==> src/rtl/dac_i2s_tx.sv <==
`default_nettype none
// ============================================================================
// Module      : dac_i2s_tx
// Description : I2S serial DAC transmitter fed from a non-showahead sample FIFO.
//               Define DAC_UNDERRUN_HOLD_EN to replay the last pair on underrun.
// Revision    : 1.0 - initial release
// ============================================================================
module dac_i2s_tx #(
    parameter int BCK_DIV = 12
) (
    input  logic        clk_24mhz,
    input  logic        rst,
    input  logic        en,
    input  logic [15:0] fifo_q,
    input  logic        fifo_empty,
    output logic        fifo_rdreq,
    output logic        dac_bck,
    output logic        dac_ws,
    output logic        dac_dat,
    output logic        frame_strobe,
    output logic        underrun,
    input  logic        underrun_clr
);
    localparam int               DIV_W    = (BCK_DIV > 2) ? $clog2(BCK_DIV) : 1;
    localparam logic [DIV_W-1:0] DIV_LAST = DIV_W'(BCK_DIV - 1);

    typedef enum logic [1:0] {
        IDLE    = 2'd0,
        LATCH_L = 2'd1,
        WAIT_R  = 2'd2,
        LATCH_R = 2'd3
    } state_t;

    state_t           state;
    state_t           state_nxt;
    logic [15:0]      next_l;
    logic [15:0]      next_r;
    logic             hold_valid;
    logic [DIV_W-1:0] div_cnt;
    logic [4:0]       slot;
    logic [4:0]       slot_nxt;
    logic [31:0]      shifter;
    logic [31:0]      fill_pair;
    logic             bck_fall;
    logic             frame_load;

    // Prefetch FSM: pops L then R; rdreq is gated by empty and held off in reset
    always_comb begin
        state_nxt  = state;
        fifo_rdreq = 1'b0;
        case (state)
            IDLE: begin
                if (!rst && !hold_valid && !fifo_empty) begin
                    fifo_rdreq = 1'b1;
                    state_nxt  = LATCH_L;
                end
            end
            LATCH_L: state_nxt = WAIT_R;
            WAIT_R: begin
                if (!rst && !fifo_empty) begin
                    fifo_rdreq = 1'b1;
                    state_nxt  = LATCH_R;
                end
            end
            LATCH_R: state_nxt = IDLE;
            default: state_nxt = IDLE;
        endcase
    end

    always_ff @(posedge clk_24mhz) begin
        if (rst) begin
            state      <= IDLE;
            next_l     <= '0;
            next_r     <= '0;
            hold_valid <= 1'b0;
        end else begin
            state <= state_nxt;
            if (state == LATCH_L) next_l <= fifo_q;
            if (state == LATCH_R) next_r <= fifo_q;
            if (state == LATCH_R) begin
                hold_valid <= 1'b1;
            end else if (frame_load && hold_valid) begin
                hold_valid <= 1'b0;
            end
        end
    end

    assign bck_fall   = en && dac_bck && (div_cnt == DIV_LAST);
    assign frame_load = bck_fall && (slot == 5'd31);
    assign slot_nxt   = slot + 5'd1;

`ifdef DAC_UNDERRUN_HOLD_EN
    logic [31:0] last_pair;

    always_ff @(posedge clk_24mhz) begin
        if (rst) begin
            last_pair <= '0;
        end else if (frame_load && hold_valid) begin
            last_pair <= {next_l, next_r};
        end
    end

    assign fill_pair = last_pair;
`else
    assign fill_pair = '0;
`endif

    // Slot 0 emits the old shifter MSB (previous right[0]) while the new pair loads
    always_ff @(posedge clk_24mhz) begin
        if (rst || !en) begin
            div_cnt      <= '0;
            dac_bck      <= 1'b0;
            slot         <= 5'd31;
            shifter      <= '0;
            dac_ws       <= 1'b0;
            dac_dat      <= 1'b0;
            frame_strobe <= 1'b0;
        end else begin
            frame_strobe <= frame_load;
            if (div_cnt == DIV_LAST) begin
                div_cnt <= '0;
                dac_bck <= ~dac_bck;
            end else begin
                div_cnt <= div_cnt + DIV_W'(1);
            end
            if (bck_fall) begin
                slot    <= slot_nxt;
                dac_ws  <= slot_nxt[4];
                dac_dat <= shifter[31];
                if (frame_load) begin
                    shifter <= hold_valid ? {next_l, next_r} : fill_pair;
                end else begin
                    shifter <= {shifter[30:0], 1'b0};
                end
            end
        end
    end

    always_ff @(posedge clk_24mhz) begin
        if (rst) begin
            underrun <= 1'b0;
        end else if (frame_load && !hold_valid) begin
            underrun <= 1'b1;
        end else if (underrun_clr) begin
            underrun <= 1'b0;
        end
    end

endmodule
`default_nettype wire

==> config.mk <==
export PLATFORM = ihp-sg13g2
export DESIGN_NAME = dac_i2s_tx
export DESIGN_NICKNAME = d
export VERILOG_FILES = /design/src/rtl/dac_i2s_tx.sv
export SDC_FILE = /design/constraint.sdc
export NUM_CORES = 1
export LEC_CHECK = 0
export ABC_AREA = 1
export BUFFER_PORTS_ARGS = -buffer_cell sg13g2_buf_4
export CORE_MARGIN = 24
export CORE_UTILIZATION = 64
export DETAILED_ROUTE_END_ITERATION = 8
export PLACE_DENSITY_LB_ADDON = 0.3
export SLEW_MARGIN = 30
export SYNTH_ARGS = -nofsm -noshare
export SYNTH_HDL_FRONTEND = slang
export SYNTH_SLANG_ARGS = --single-unit
==> constraint.sdc <==
create_clock -name clk_24mhz -period 1.6 [get_ports clk_24mhz]
set_clock_uncertainty 0.05 [all_clocks]
set_input_delay 0.32 -clock clk_24mhz [delete_from_list [all_inputs] [get_ports clk_24mhz]]
set_output_delay 0.32 -clock clk_24mhz [all_outputs]
set_load 0.05 [all_outputs]
After elaboration in Yosys (flattened, before gate mapping)
Cells that the tools add are included.
{"block": "word_totals", "ff_bits": 81, "latchBits": 0, "ram_bits": 0, "romBits": 0, "input_bits": 21, "out_inout_bits": 6, "elab_cells": 52, "memories": 0}
{"block": "op_classes", "addsub": 2, "n_mul": 0, "n_div": 0, "n_lt_le_gt_ge": 0, "eq_ne": 7, "n_shift": 0, "muxes": 12, "bitwise": 1, "reduce_logical": 18}
{"operator": "2-to-1 mux 32 bit", "count": 2}
{"operator": "logical AND 1 bit", "count": 8}
{"operator": "one-hot mux 2 bit (4 select lines)", "count": 1}
{"operator": "2-to-1 mux 1 bit", "count": 6}
{"operator": "adder 5 x 1 -> 5 bit, second input constant", "count": 1}
{"operator": "equality test 5 bit, second input constant", "count": 1}
{"operator": "adder 4 x 1 -> 4 bit, second input constant", "count": 1}
{"operator": "equality test 2 bit, second input constant", "count": 2}
{"operator": "equality test 4 bit, second input constant", "count": 1}
{"operator": "zero test 1 bit", "count": 4}
{"operator": "2-to-1 mux 2 bit", "count": 2}
{"operator": "!= test 2 bit, second input constant", "count": 2}
{"operator": "nonzero test 2 bit", "count": 2}
{"operator": "equality test 2 x 1 -> 1 bit, second input constant", "count": 1}
{"operator": "zero test 2 bit", "count": 1}
{"operator": "one-hot mux 1 bit (2 select lines)", "count": 1}
{"operator": "AND reduction 2 bit", "count": 1}
{"operator": "OR reduction 2 bit", "count": 1}
{"operator": "logical OR 1 bit", "count": 1}
{"operator": "NOT 1 bit", "count": 1}

Depth between registers and ports, before layout
Gate-level depths: netlist (run 1).
{"block": "logic_depth", "ltp_word": 6, "ltp_mapped": 7}

Least setup slack after synthesis (run 1)
OpenSTA, ideal clock, no wires.
{"block": "synth_timing", "path_type": "in2out", "from": "input port rst", "to": "output port fifo_rdreq", "arrival_ns": 1.004, "slack_ns": 0.226, "stages": 1, "n_path_buf": 0, "cell_sequence": "nor4_1"}
{"block": "synth_between", "elab_chain_len": 5, "word_cells_on_any_way": 7, "classes_between": "mux (3); reduce/logical (4)"}
{"item": "start: declaration", "line": "12", "source": "input logic rst,"}
{"item": "zero test 1 bit *", "line": "53, 60"}
{"item": "logical AND 1 bit (2 in series)", "line": "53", "source": "if (!rst && !hold_valid && !fifo_empty) begin"}
{"item": "2-to-1 mux 1 bit", "line": "53"}
{"item": "one-hot mux 1 bit (2 select lines) *", "line": "51", "source": "case (state)"}
{"item": "end: declaration", "line": "16", "source": "output logic fifo_rdreq,"}
Mark *: on every way between the ends. The rest lies on a longest branch, timed or not.

Worst setup path after layout (run 1)
{"block": "layout_timing", "from": "register div_cnt[0]", "to": "register shifter[10]"}
{"block": "layout_between", "elab_chain_len": 4}
{"item": "start: declaration", "line": "39", "source": "logic [DIV_W-1:0] div_cnt;"}
{"item": "start signal: assignment", "line": "124", "source": "div_cnt <= div_cnt + DIV_W'(1);"}
{"item": "equality test 4 bit *", "line": "88", "source": "assign bck_fall = en && dac_bck && (div_cnt == DIV_LAST);"}
{"item": "logical AND 1 bit *", "line": "88"}
{"item": "logical AND 1 bit", "line": "89", "source": "assign frame_load = bck_fall && (slot == 5'd31);"}
{"item": "2-to-1 mux 32 bit", "line": "130", "source": "if (frame_load) begin"}
{"item": "end signal: assignment", "line": "131", "source": "shifter <= hold_valid ? {next_l, next_r} : fill_pair;"}
{"item": "end signal: assignment", "line": "133", "source": "shifter <= {shifter[30:0], 1'b0};"}
{"item": "end: declaration", "line": "42", "source": "logic [31:0] shifter;"}
Marks and branches as above.
A chain may end at the register's enable or synchronous reset.

==> results of run 1 <==
-- cell families after synthesis --
family          count (synthesis)  share of synthesized area
compound gates                167                      0.215
xor+xnor                        5                     0.0102
buf+inv                        60                      0.110
flops                          81                      0.560
other cells                     1                    0.00102
simple gates                   76                      0.103
-- flip-flops by register name, summed over array words and instances, names as in the netlist, 2 cells and up --
| register | flops |
|---|---|
| div_cnt | 4 |
| next_l | 16 |
| next_r | 16 |
| shifter | 32 |
| slot | 5 |
| state | 2 |
-- placed cells by master, fill, tap and decap left out, types with 7 or more instances in the layout --
| cell type | n |
|---|---|
| a21oi_1 | 99 |
| dfrbpq_1 | 81 |
| tiehi | 81 |
| o21ai_1 | 66 |
| buf_1 | 55 |
| inv_1 | 38 |
| nand4_1 | 32 |
| buf_4 | 27 |
| buf_8 | 17 |
| nand2_1 | 16 |
| nand3_1 | 8 |
| nor2_1 | 7 |
-- final timing paths --
check / startpoint / endpoint / cells past startpoint
setup / recovery: div_cnt[0] / shifter[10] / 6
hold / removal: fifo_empty / state[0] / 2
hold reg to reg: div_cnt[0] / div_cnt[0] / 1
setup reg to reg: div_cnt[0] / shifter[10] / 6
-- routing by layer --
metal	wire, um	track usage	vias to the layer above
Metal1	-	-	1681
Metal4	518	0.00135	3
Metal5	41	0	-
Metal2	6470	0.193	1460
Metal3	5200	0.113	100
-- stage by stage --
| stage | setup slack, ps | area (um^2) |
|---|---|---|
| 2_1_floorplan | 226 | 7660 |
| 3_3_place_gp | 268 | 7870 |
| 3_5_place_dp | 187 | 7870 |
| 4_1_cts | 261 | 8350 |
| 5_1_grt | 122 | 8350 |
| 6_report | 250 | 8350 |
-- worst register-to-register path, stage delays in order, from the launching register on --
cell	delay, ps
dfrbpq_1	210
nand3_1	160
nor3_2	220
buf_2	190
buf_1	200
o21ai_1	120
a21oi_1	90
-- where the power goes --
group          switching [uW]  internal, uW  total, uW
logic                    90.8          50.3        141
registers                20.5          2780       2800
clock network             546           782       1330
-- layout make-up --
cell class,count,area (um^2)
inverter,26,178
sequential,81,3970
multi-input combinational,248,2330
timing repair buffer,83,809
clock inverter,15,81.6
tie,81,588
clock buffer,17,392
fill,432,2380
==> run metrics, run 1 <==
die area=23500 um^2; # placed instances=519; Critical Path RT=1760 ps; area of the core=10700 um^2; category of cells accounting for the largest share of critical-path delay=buffers and inverters; top cells by area, synth=dfrbpq_1 (56%), a21oi_1 (13%), o21ai_1 (8.5%); clock latency reported for the late side of the worst-skew pair=330 ps; Fmax achieved=741 MHz; area growth from synthesis to layout=17.9%; slowest cell on the critical path=nor3_2; post-route insts no fill=551; CP Launch Type=flip-flop; count of buffering cells on the critical path with inverters included=2; most numerous cell in the Yosys netlist=a21oi_1; number of warning messages in the yosys log=1; Crit path arrival time=1510 ps; half-perimeter wire length of the detailed placement result=9230 um; number of antenna violations at the first check in global routing=0; cell taking the most area after synthesis=dfrbpq_1; Setup CP Type=reg -> reg; clock-pin slew on the worst setup and hold paths=40 ps; DRC marker count from the first detailed-route iteration=242; I/O pin total=27; capturing element type of the critical path=flip-flop; number of detailed-routing iterations run before antenna repair=5; type of the tightest min-delay check=in -> reg; power per cell area=511 nW/um^2; Total Routed Length=12200 um; largest net degree at the start of global routing=17; Peak VDD IR=0.00990 V; worst rel slew slack=0.852; Inserted Clock Buffers=17; global-route total usage across every layer=0.0746; NumNets Final=559; count of different cell masters after synthesis=26; slew at the pin with the worst max-slew slack=372 ps; post-synth design cell area=7080 um^2; Leakage Power=0.203 uW; Post-Syn Area per Cell=18.2 um^2; proportion of synthesized chip area in sequential cells=0.560; final critical path time including I/O delays and setup=1350 ps; Post-Route Hold Slack=72.1 ps; vias per std cell=5.89; Max Buffers Root-to-Sink=2; pins over their fanout limit=1; Die Span Y=153 um; number of standard-cell rows in the floorplan=27; total overflow reported by the global router=0; Critical Path Fanout Max=8; overall power of the completed layout=4270 uW; via count=3244; critical path's largest stage delay=220 ps; number of maximum-capacitance violations=0; H-tree levels=4; effective utilization at floorplan=0.660; number of global-route vias before repair=3299; count of hold-fix buffers inserted at cts=0; total of flip-flops plus latches after synthesis=81; number of buffers inserted by port buffering=26; count of inserted tapcells=0; core utilization of the finished layout=0.778; Clock Tree Root=buf_4; cell breakdown of the critical path=nand3_1, nor3_2, buf_2, buf_1, o21ai_1, a21oi_1; top cells by instance count after synthesis=a21oi_1 (99), dfrbpq_1 (81), o21ai_1 (66), nand4_1 (32), inv_1 (23); post-route fraction of the period consumed by the critical path=0.844; top-area cell type share of the netlist area=0.560; violations in the final reports=fanout limit; Final GP Congestion=0.485; outcome=finished with violations; cts repair resizes=0; fraction of final layout cells sized beyond drive strength 1=0.0998; Max Transition Viols Final=0; DRC violations left=0; synthesized instance count=390; most frequently used flop master after synthesis=dfrbpq_1; Reg2Reg Setup Slack=250 ps; antenna violation net count after detailed routing=0; clock tree from TritonCTS=done; Die X=153 um; final setup fails=0; Post-Route Setup TNS=0 ps; count of antenna diodes in the layout=0; number of buffers inserted by post-CTS setup repair=0; unrepaired setup endpoints after global routing=no; Clock Sink Count=81; post-DR wirelength/cell=22.2 um; total count of hold-check failures in the final report=0; wire length of the first global-routing pass=20200 um
Power figures use the tool's default switching activity.
==> inputs of run 2 (changes only) <==
- ABC_AREA: 1 -> 0
- CORE_UTILIZATION: 64 -> 59
- clock period: 1.6 -> 1.4 ns (I/O delays scaled with it)
==> run 2 against run 1 <==
The run still ends with fanout limit unresolved. Routed wire length shrank 7.4%. Global-route usage shrank 0.52 points. Synthesized cell count shrank 6.4%. Die area grew 0.71%. Clock-buffer cell count is the same. Sequential power grew 13%. Sequential cell count is the same. Synthesized area shrank 6.9%. Sequential share of layout area grew 1.5 points. Cell area shrank 3.1%. Core utilization shrank 2.7 points. Clock power grew 14%.
==> run metrics, run 2 <==
leading cell types in the layout, fill and taps excluded=dfrbpq_1 (81), tiehi (81), nand2_1 (75), a21oi_1 (73), o21ai_1 (34) (was a21oi_1 (99), dfrbpq_1 (81), tiehi (81), o21ai_1 (66), buf_1 (55)); leading registers by flop count=shifter (32), next_l (16), next_r (16) (unchanged); clock latency reported for the late side of the worst-skew pair=330 ps (about the same); fraction of final layout cells sized beyond drive strength 1=0.105 (was 0.0998); power dissipated by switching net loads=732 uW (was 657 uW); most numerous cell in the Yosys netlist=dfrbpq_1 (was a21oi_1); top metal layer carrying routed signals=Metal4 (was Metal5); Max Buffers Root-to-Sink=2 (unchanged); Inserted Clock Buffers=17 (unchanged); share of total power in sequential cells=0.655 (was 0.656); wire length of the first global-routing pass=18600 um (was 20200 um); violations in the final reports=fanout limit (unchanged); Fmax achieved=782 MHz (was 741 MHz); number of flip-flops under the largest register name=32 (unchanged); number of warning messages in the yosys log=1 (unchanged); Max Transition Viols Final=0 (unchanged); Critical Path RT=1560 ps (was 1760 ps); area of placed instances=7620 um^2 (was 7870 um^2); synthesized instance count=365 (was 390); Setup CP Type=reg -> reg (unchanged); capturing element type of the critical path=flip-flop (unchanged); total of flip-flops plus latches after synthesis=81 (unchanged); cts repair resizes=0 (unchanged); count of different cell masters after synthesis=25 (was 26); area of combinational cells with multiple inputs=2250 um^2 (was 2330 um^2); Post-Route Hold Slack=43.1 ps (was 72.1 ps); post-route Metal2 wirelength=5970 um (was 6470 um); via count=2968 (was 3244); top cells by area, synth=dfrbpq_1 (60%), a21oi_1 (10%), nand2_1 (8.3%) (was dfrbpq_1 (56%), a21oi_1 (13%), o21ai_1 (8.5%)); number of maximum-capacitance violations=0 (unchanged); clock tree from TritonCTS=done (unchanged); main combinational cell family by area after synthesis=compound AO/OA/AOI/OAI gates (unchanged); number of global-route vias before repair=3000 (was 3299); top cells by instance count after synthesis=dfrbpq_1 (81), nand2_1 (75), a21oi_1 (73), o21ai_1 (34), a22oi_1 (31) (was a21oi_1 (99), dfrbpq_1 (81), o21ai_1 (66), nand4_1 (32), inv_1 (23)); XOR/XNOR Fraction of Synth Area=0.0132 (was 0.0102); Critical Path Fanout Max=8 (unchanged); part of the power in combinational logic=0.032 (was 0.033); clock-pin slew on the worst setup and hold paths=30 ps (was 40 ps); wire length on Metal3=4910 um (was 5200 um); unrepaired setup endpoints after global routing=no (unchanged); Reg2Reg Setup Slack=120 ps (was 250 ps); largest net degree at the start of global routing=17 (unchanged); vias per std cell=5.77 (was 5.89); Total Routed Length=11300 um (was 12200 um); total overflow reported by the global router=0 (unchanged); area growth from synthesis to layout=22.6% (was 17.9%); outcome=finished with violations (unchanged); final setup fails=0 (unchanged); DRC violations left=0 (unchanged); share of the synthesized area in compound gates (AO/OA/AOI/OAI)=0.198 (was 0.215); slew at the pin with the worst max-slew slack=272 ps (was 372 ps); count of inserted tapcells=0 (unchanged); cell internal pwr=4100 uW (was 3610 uW); number of detailed-routing iterations run before antenna repair=5 (unchanged); fraction of power consumed by the clock network=0.313 (was 0.311); area taken by flip-flops and latches=3970 um^2 (unchanged); number of standard-cell rows in the floorplan=27 (unchanged); die area=23600 um^2 (was 23500 um^2); DRC marker count from the first detailed-route iteration=273 (was 242); Post-Route Setup TNS=0 ps (unchanged); global-route total usage across every layer=0.0694 (was 0.0746); fraction of the mapped netlist area in simple logic gates=0.128 (was 0.103); post-route fraction of the period consumed by the critical path=0.914 (was 0.844); Crit path arrival time=1440 ps (was 1510 ps); count of antenna diodes in the layout=0 (unchanged); H-tree levels=4 (unchanged); switching power as a share of total power=0.152 (was 0.154); Clock Tree Root=buf_4 (unchanged); post-synthesis mux area share=0 (unchanged); NumNets Final=522 (was 559); number of antenna violations at the first check in global routing=0 (unchanged); most frequently used flop master after synthesis=dfrbpq_1 (unchanged); I/O pin total=27 (unchanged); Leakage Power=0.214 uW (was 0.203 uW); half-perimeter wire length of the detailed placement result=8710 um (was 9230 um); number of buffers inserted by port buffering=26 (unchanged); type of the tightest min-delay check=in -> reg (unchanged); effective utilization at floorplan=0.612 (was 0.660); Die Span Y=154 um (was 153 um); Die X=154 um (was 153 um); Post-Syn Area per Cell=18.1 um^2 (was 18.2 um^2); proportion of synthesized chip area in sequential cells=0.602 (was 0.560); power per cell area=597 nW/um^2 (was 511 nW/um^2); Clock Sink Count=81 (unchanged); number of buffers inserted by post-CTS setup repair=0 (unchanged); cell taking the most area after synthesis=dfrbpq_1 (unchanged); pins over their fanout limit=1 (unchanged); detailed-routed wire length on Metal4=441 um (was 518 um); area of the core=10800 um^2 (was 10700 um^2); count of hold-fix buffers inserted at cts=0 (unchanged); Fill cells=471 (was 432); worst rel slew slack=0.892 (was 0.852); register containing the most flip-flops in the final layout=shifter (unchanged); CP Launch Type=flip-flop (unchanged); top-area cell type share of the netlist area=0.602 (was 0.560); Post-Place Setup Slack=123 ps (was 187 ps); post-synth design cell area=6600 um^2 (was 7080 um^2); final critical path time including I/O delays and setup=1280 ps (was 1350 ps); Setup WS post-layout=120 ps (was 250 ps); post-DR wirelength/cell=22.0 um (was 22.2 um); post-route cell area=8090 um^2 (was 8350 um^2); antenna violation net count after detailed routing=0 (unchanged); total count of hold-check failures in the final report=0 (unchanged); Final GP Congestion=0.493 (was 0.485); Peak VDD IR=0.00448 V (was 0.00990 V)
[run 2: cell count changes after synthesis, moves of 5 or more]
cell,before,now
a21oi_1,99,73
buf_8,21,4
o21ai_1,66,34
inv_1,23,3
buf_1,11,16
nand3_1,8,2
nand4_1,32,3
nand2_1,16,75
a22oi_1,0,31
[run 2: cell type report]
cell class,instances,area share
multi-input cells,250,0.278
clock inverters,15,0.0101
clock buffers,17,0.0484
inverters,3,0.00202
tie cells,81,0.0727
flip-flops and latches,81,0.490
repair buffers,67,0.0980
[run 2: metrics by stage]
stage                     utilization  instances  total power (uW)
after global placement          0.707        482              3340
final                           0.751        514              4830
after global routing            0.751        514              4980
after detailed placement        0.707        482              3350
after CTS                       0.751        514              4860
after floorplan                     -        445              3280
[run 2: per-layer routing]
metal,track usage,vias to the layer above
Metal1,-,1558
Metal2,0.182,1330
Metal3,0.104,80
Metal4,0,0
Metal5,0,-
[run 2: worst paths after layout]
| path | to | startpoint | cells after the start |
|---|---|---|---|
| worst max-delay path | shifter[15] | slot[2] | 5 |
| worst min-delay path | state[0] | fifo_empty | 2 |
| worst max register to register | shifter[15] | slot[2] | 5 |
| worst min register to register | dac_dat | dac_dat | 2 |
[run 2: kinds of logic (layout without fill, tap and decap cells)]
kind of cell,after synthesis,in the layout
AOI/OAI and AO/OA,138,138
DFF,81,81
and+or+nand+nor,106,106
buffers and inverters,33,102
other,1,81
xor gates and xnor gates,6,6
[run 2: power groups by stage]
stage                     registers [uW]  clock network (uW)  logic, uW
after floorplan                     3190                   0       90.5
after global placement              3200                   0        145
after detailed placement            3200                   0        148
after CTS                           3170                1540        149
final                               3170                1510        153
after global routing                3170                1640        172
[run 2: worst max-delay path: stages, from the launching register on]
cell and delay [ps]:
dfrbpq_1 210, and4_1 250, and3_1 220, buf_1 200, a22oi_1 140, a21oi_1 90
==> inputs of run 3 (changes only) <==
- CORE_MARGIN: 24 -> default
==> run 3 against run 2 <==
The run still ends with fanout limit unresolved. First-iteration DRC count shrank 24%. Routed wire length grew 0.46%. Power grew 0.45%. Sequential cell count is the same. Combinational power grew 8%. Fmax shrank 0.68%. Core utilization grew 0.29 points. Setup slack lost 8.8 ps. Clock power is essentially flat. Global-route usage grew 1.4 points.
==> run metrics, run 3 (synthesis gave the netlist of run 2 again) <==
Setup CP Type=reg -> reg (unchanged); total overflow reported by the global router=0 (unchanged); number of buffers inserted by post-CTS setup repair=0 (unchanged); die area=19800 um^2 (was 23600 um^2); count of hold-fix buffers inserted at cts=0 (unchanged); DRC marker count from the first detailed-route iteration=208 (was 273); Total Routed Length=11400 um (was 11300 um); power per cell area=600 nW/um^2 (was 597 nW/um^2); part of the power in combinational logic=0.034 (was 0.032); Peak VDD IR=0.00747 V (was 0.00448 V); number of buffers inserted by port buffering=26 (unchanged); total count of hold-check failures in the final report=0 (unchanged); H-tree levels=4 (unchanged); number of maximum-capacitance violations=0 (unchanged); number of detailed-routing iterations run before antenna repair=4 (was 5); NumNets Final=527 (was 522); share of total power in sequential cells=0.652 (was 0.655); Setup WS post-layout=112 ps (was 120 ps); clock latency reported for the late side of the worst-skew pair=340 ps (was 330 ps); count of antenna diodes in the layout=0 (unchanged); Leakage Power=0.216 uW (was 0.214 uW); worst rel slew slack=0.883 (was 0.892); pins over their fanout limit=1 (unchanged); Clock Tree Root=buf_4 (unchanged); leading registers by flop count=shifter (32), next_l (16), next_r (16) (unchanged); fraction of power consumed by the clock network=0.313 (about the same); switching power as a share of total power=0.153 (was 0.152); unrepaired setup endpoints after global routing=no (unchanged); Die X=141 um (was 154 um); Die Span Y=141 um (was 154 um); final critical path time including I/O delays and setup=1290 ps (was 1280 ps); effective utilization at floorplan=0.615 (was 0.612); final setup fails=0 (unchanged); post-DR wirelength/cell=21.9 um (was 22.0 um); largest net degree at the start of global routing=17 (unchanged); Fill cells=449 (was 471); Post-Route Setup TNS=0 ps (unchanged); number of standard-cell rows in the floorplan=27 (unchanged); clock-pin slew on the worst setup and hold paths=40 ps (was 30 ps); Max Transition Viols Final=0 (unchanged); fraction of final layout cells sized beyond drive strength 1=0.106 (was 0.105); DRC violations left=0 (unchanged); Clock Sink Count=81 (unchanged); wire length of the first global-routing pass=18400 um (was 18600 um); Critical Path Fanout Max=8 (unchanged); number of antenna violations at the first check in global routing=0 (unchanged); area of the core=10700 um^2 (was 10800 um^2); power dissipated by switching net loads=744 uW (was 732 uW); Final GP Congestion=0.496 (was 0.493); Crit path arrival time=1450 ps (was 1440 ps); antenna violation net count after detailed routing=0 (unchanged); type of the tightest min-delay check=in -> reg (unchanged); Max Buffers Root-to-Sink=2 (unchanged); capturing element type of the critical path=flip-flop (unchanged); outcome=finished with violations (unchanged); cts repair resizes=0 (unchanged); register containing the most flip-flops in the final layout=shifter (unchanged); half-perimeter wire length of the detailed placement result=8690 um (was 8710 um); Fmax achieved=776 MHz (was 782 MHz); Inserted Clock Buffers=17 (unchanged); number of global-route vias before repair=2974 (was 3000); cell internal pwr=4110 uW (was 4100 uW); post-route fraction of the period consumed by the critical path=0.920 (was 0.914); number of flip-flops under the largest register name=32 (unchanged); count of inserted tapcells=0 (unchanged); slew at the pin with the worst max-slew slack=293 ps (was 272 ps); vias per std cell=5.71 (was 5.77); reg-to-reg critical path startpoint=div_cnt[3] (was slot[2]); I/O pin total=27 (unchanged); Post-Place Setup Slack=138 ps (was 123 ps); via count=2962 (was 2968); violations in the final reports=fanout limit (unchanged); origin of the worst setup path=div_cnt[3] (was slot[2]); Critical Path RT=1560 ps (about the same); Hold Path Origin=fifo_empty (unchanged); clock tree from TritonCTS=done (unchanged); global-route total usage across every layer=0.0833 (was 0.0694); area growth from synthesis to layout=22.6% (about the same); leading cell types in the layout, fill and taps excluded=dfrbpq_1 (81), tiehi (81), nand2_1 (75), a21oi_1 (73), buf_1 (36) (was dfrbpq_1 (81), tiehi (81), nand2_1 (75), a21oi_1 (73), o21ai_1 (34)); CP Launch Type=flip-flop (unchanged)
==> run 3: changes by cell type in the layout (fill, tap and decap cells not counted), sizes merged <==
cell / before / now
buf: 84 / 89
==> run 3: final cells by class <==
type	instances	area [um^2]	area share
clock inverters	15	81.6	0.0101
flip-flops and latches	81	3970	0.491
inverters	3	16.3	0.00202
tie cells	81	588	0.0727
multi-input cells	250	2250	0.279
clock buffers	17	392	0.0485
repair buffers	72	787	0.0974
==> run 3: layer usage <==
metal,part of all wire,global-route usage,routed length (um),vias up
Metal5,0,0,0,-
Metal1,-,-,-,1562
Metal2,0.56,0.221,6350,1341
Metal4,0.020,0.00164,233,0
Metal3,0.42,0.122,4800,59
==> run 3: worst max-delay path: stages (launching register included) <==
cell,delay [ps]
dfrbpq_1,220
nor2b_1,150
and4_1,210
buf_1,180
buf_1,200
o21ai_1,90
a21oi_1,70
==> run 3: path summary, 6_finish.rpt <==
| kind | cells past startpoint | slack, ps | to |
|---|---|---|---|
| setup / recovery | 6 | 110 | shifter[12] |
| hold / removal | 2 | 40 | state[0] |
| setup reg to reg | 6 | 110 | shifter[12] |
| hold reg to reg | 1 | 250 | div_cnt[0] |
==> run 3: stage by stage <==
step	power (uW)	utilization	cell area, um^2	cells	hold WS [ps]
after floorplan	3280	-	7190	445	219
after global placement	3360	0.709	7610	487	229
after detailed placement	3360	0.709	7610	487	243
after CTS	4860	0.754	8080	519	22.1
after global routing	4990	0.754	8080	519	4.29
final	4850	0.754	8080	519	36.1
==> run 3: power by group through the flow <==
stage / sequential [uW] / clock [uW] / combinational [uW]
2_1_floorplan: 3190 / 0 / 90.5
3_3_place_gp: 3200 / 0 / 156
3_5_place_dp: 3200 / 0 / 159
4_1_cts: 3170 / 1540 / 160
5_1_grt: 3170 / 1640 / 184
6_report: 3170 / 1520 / 166
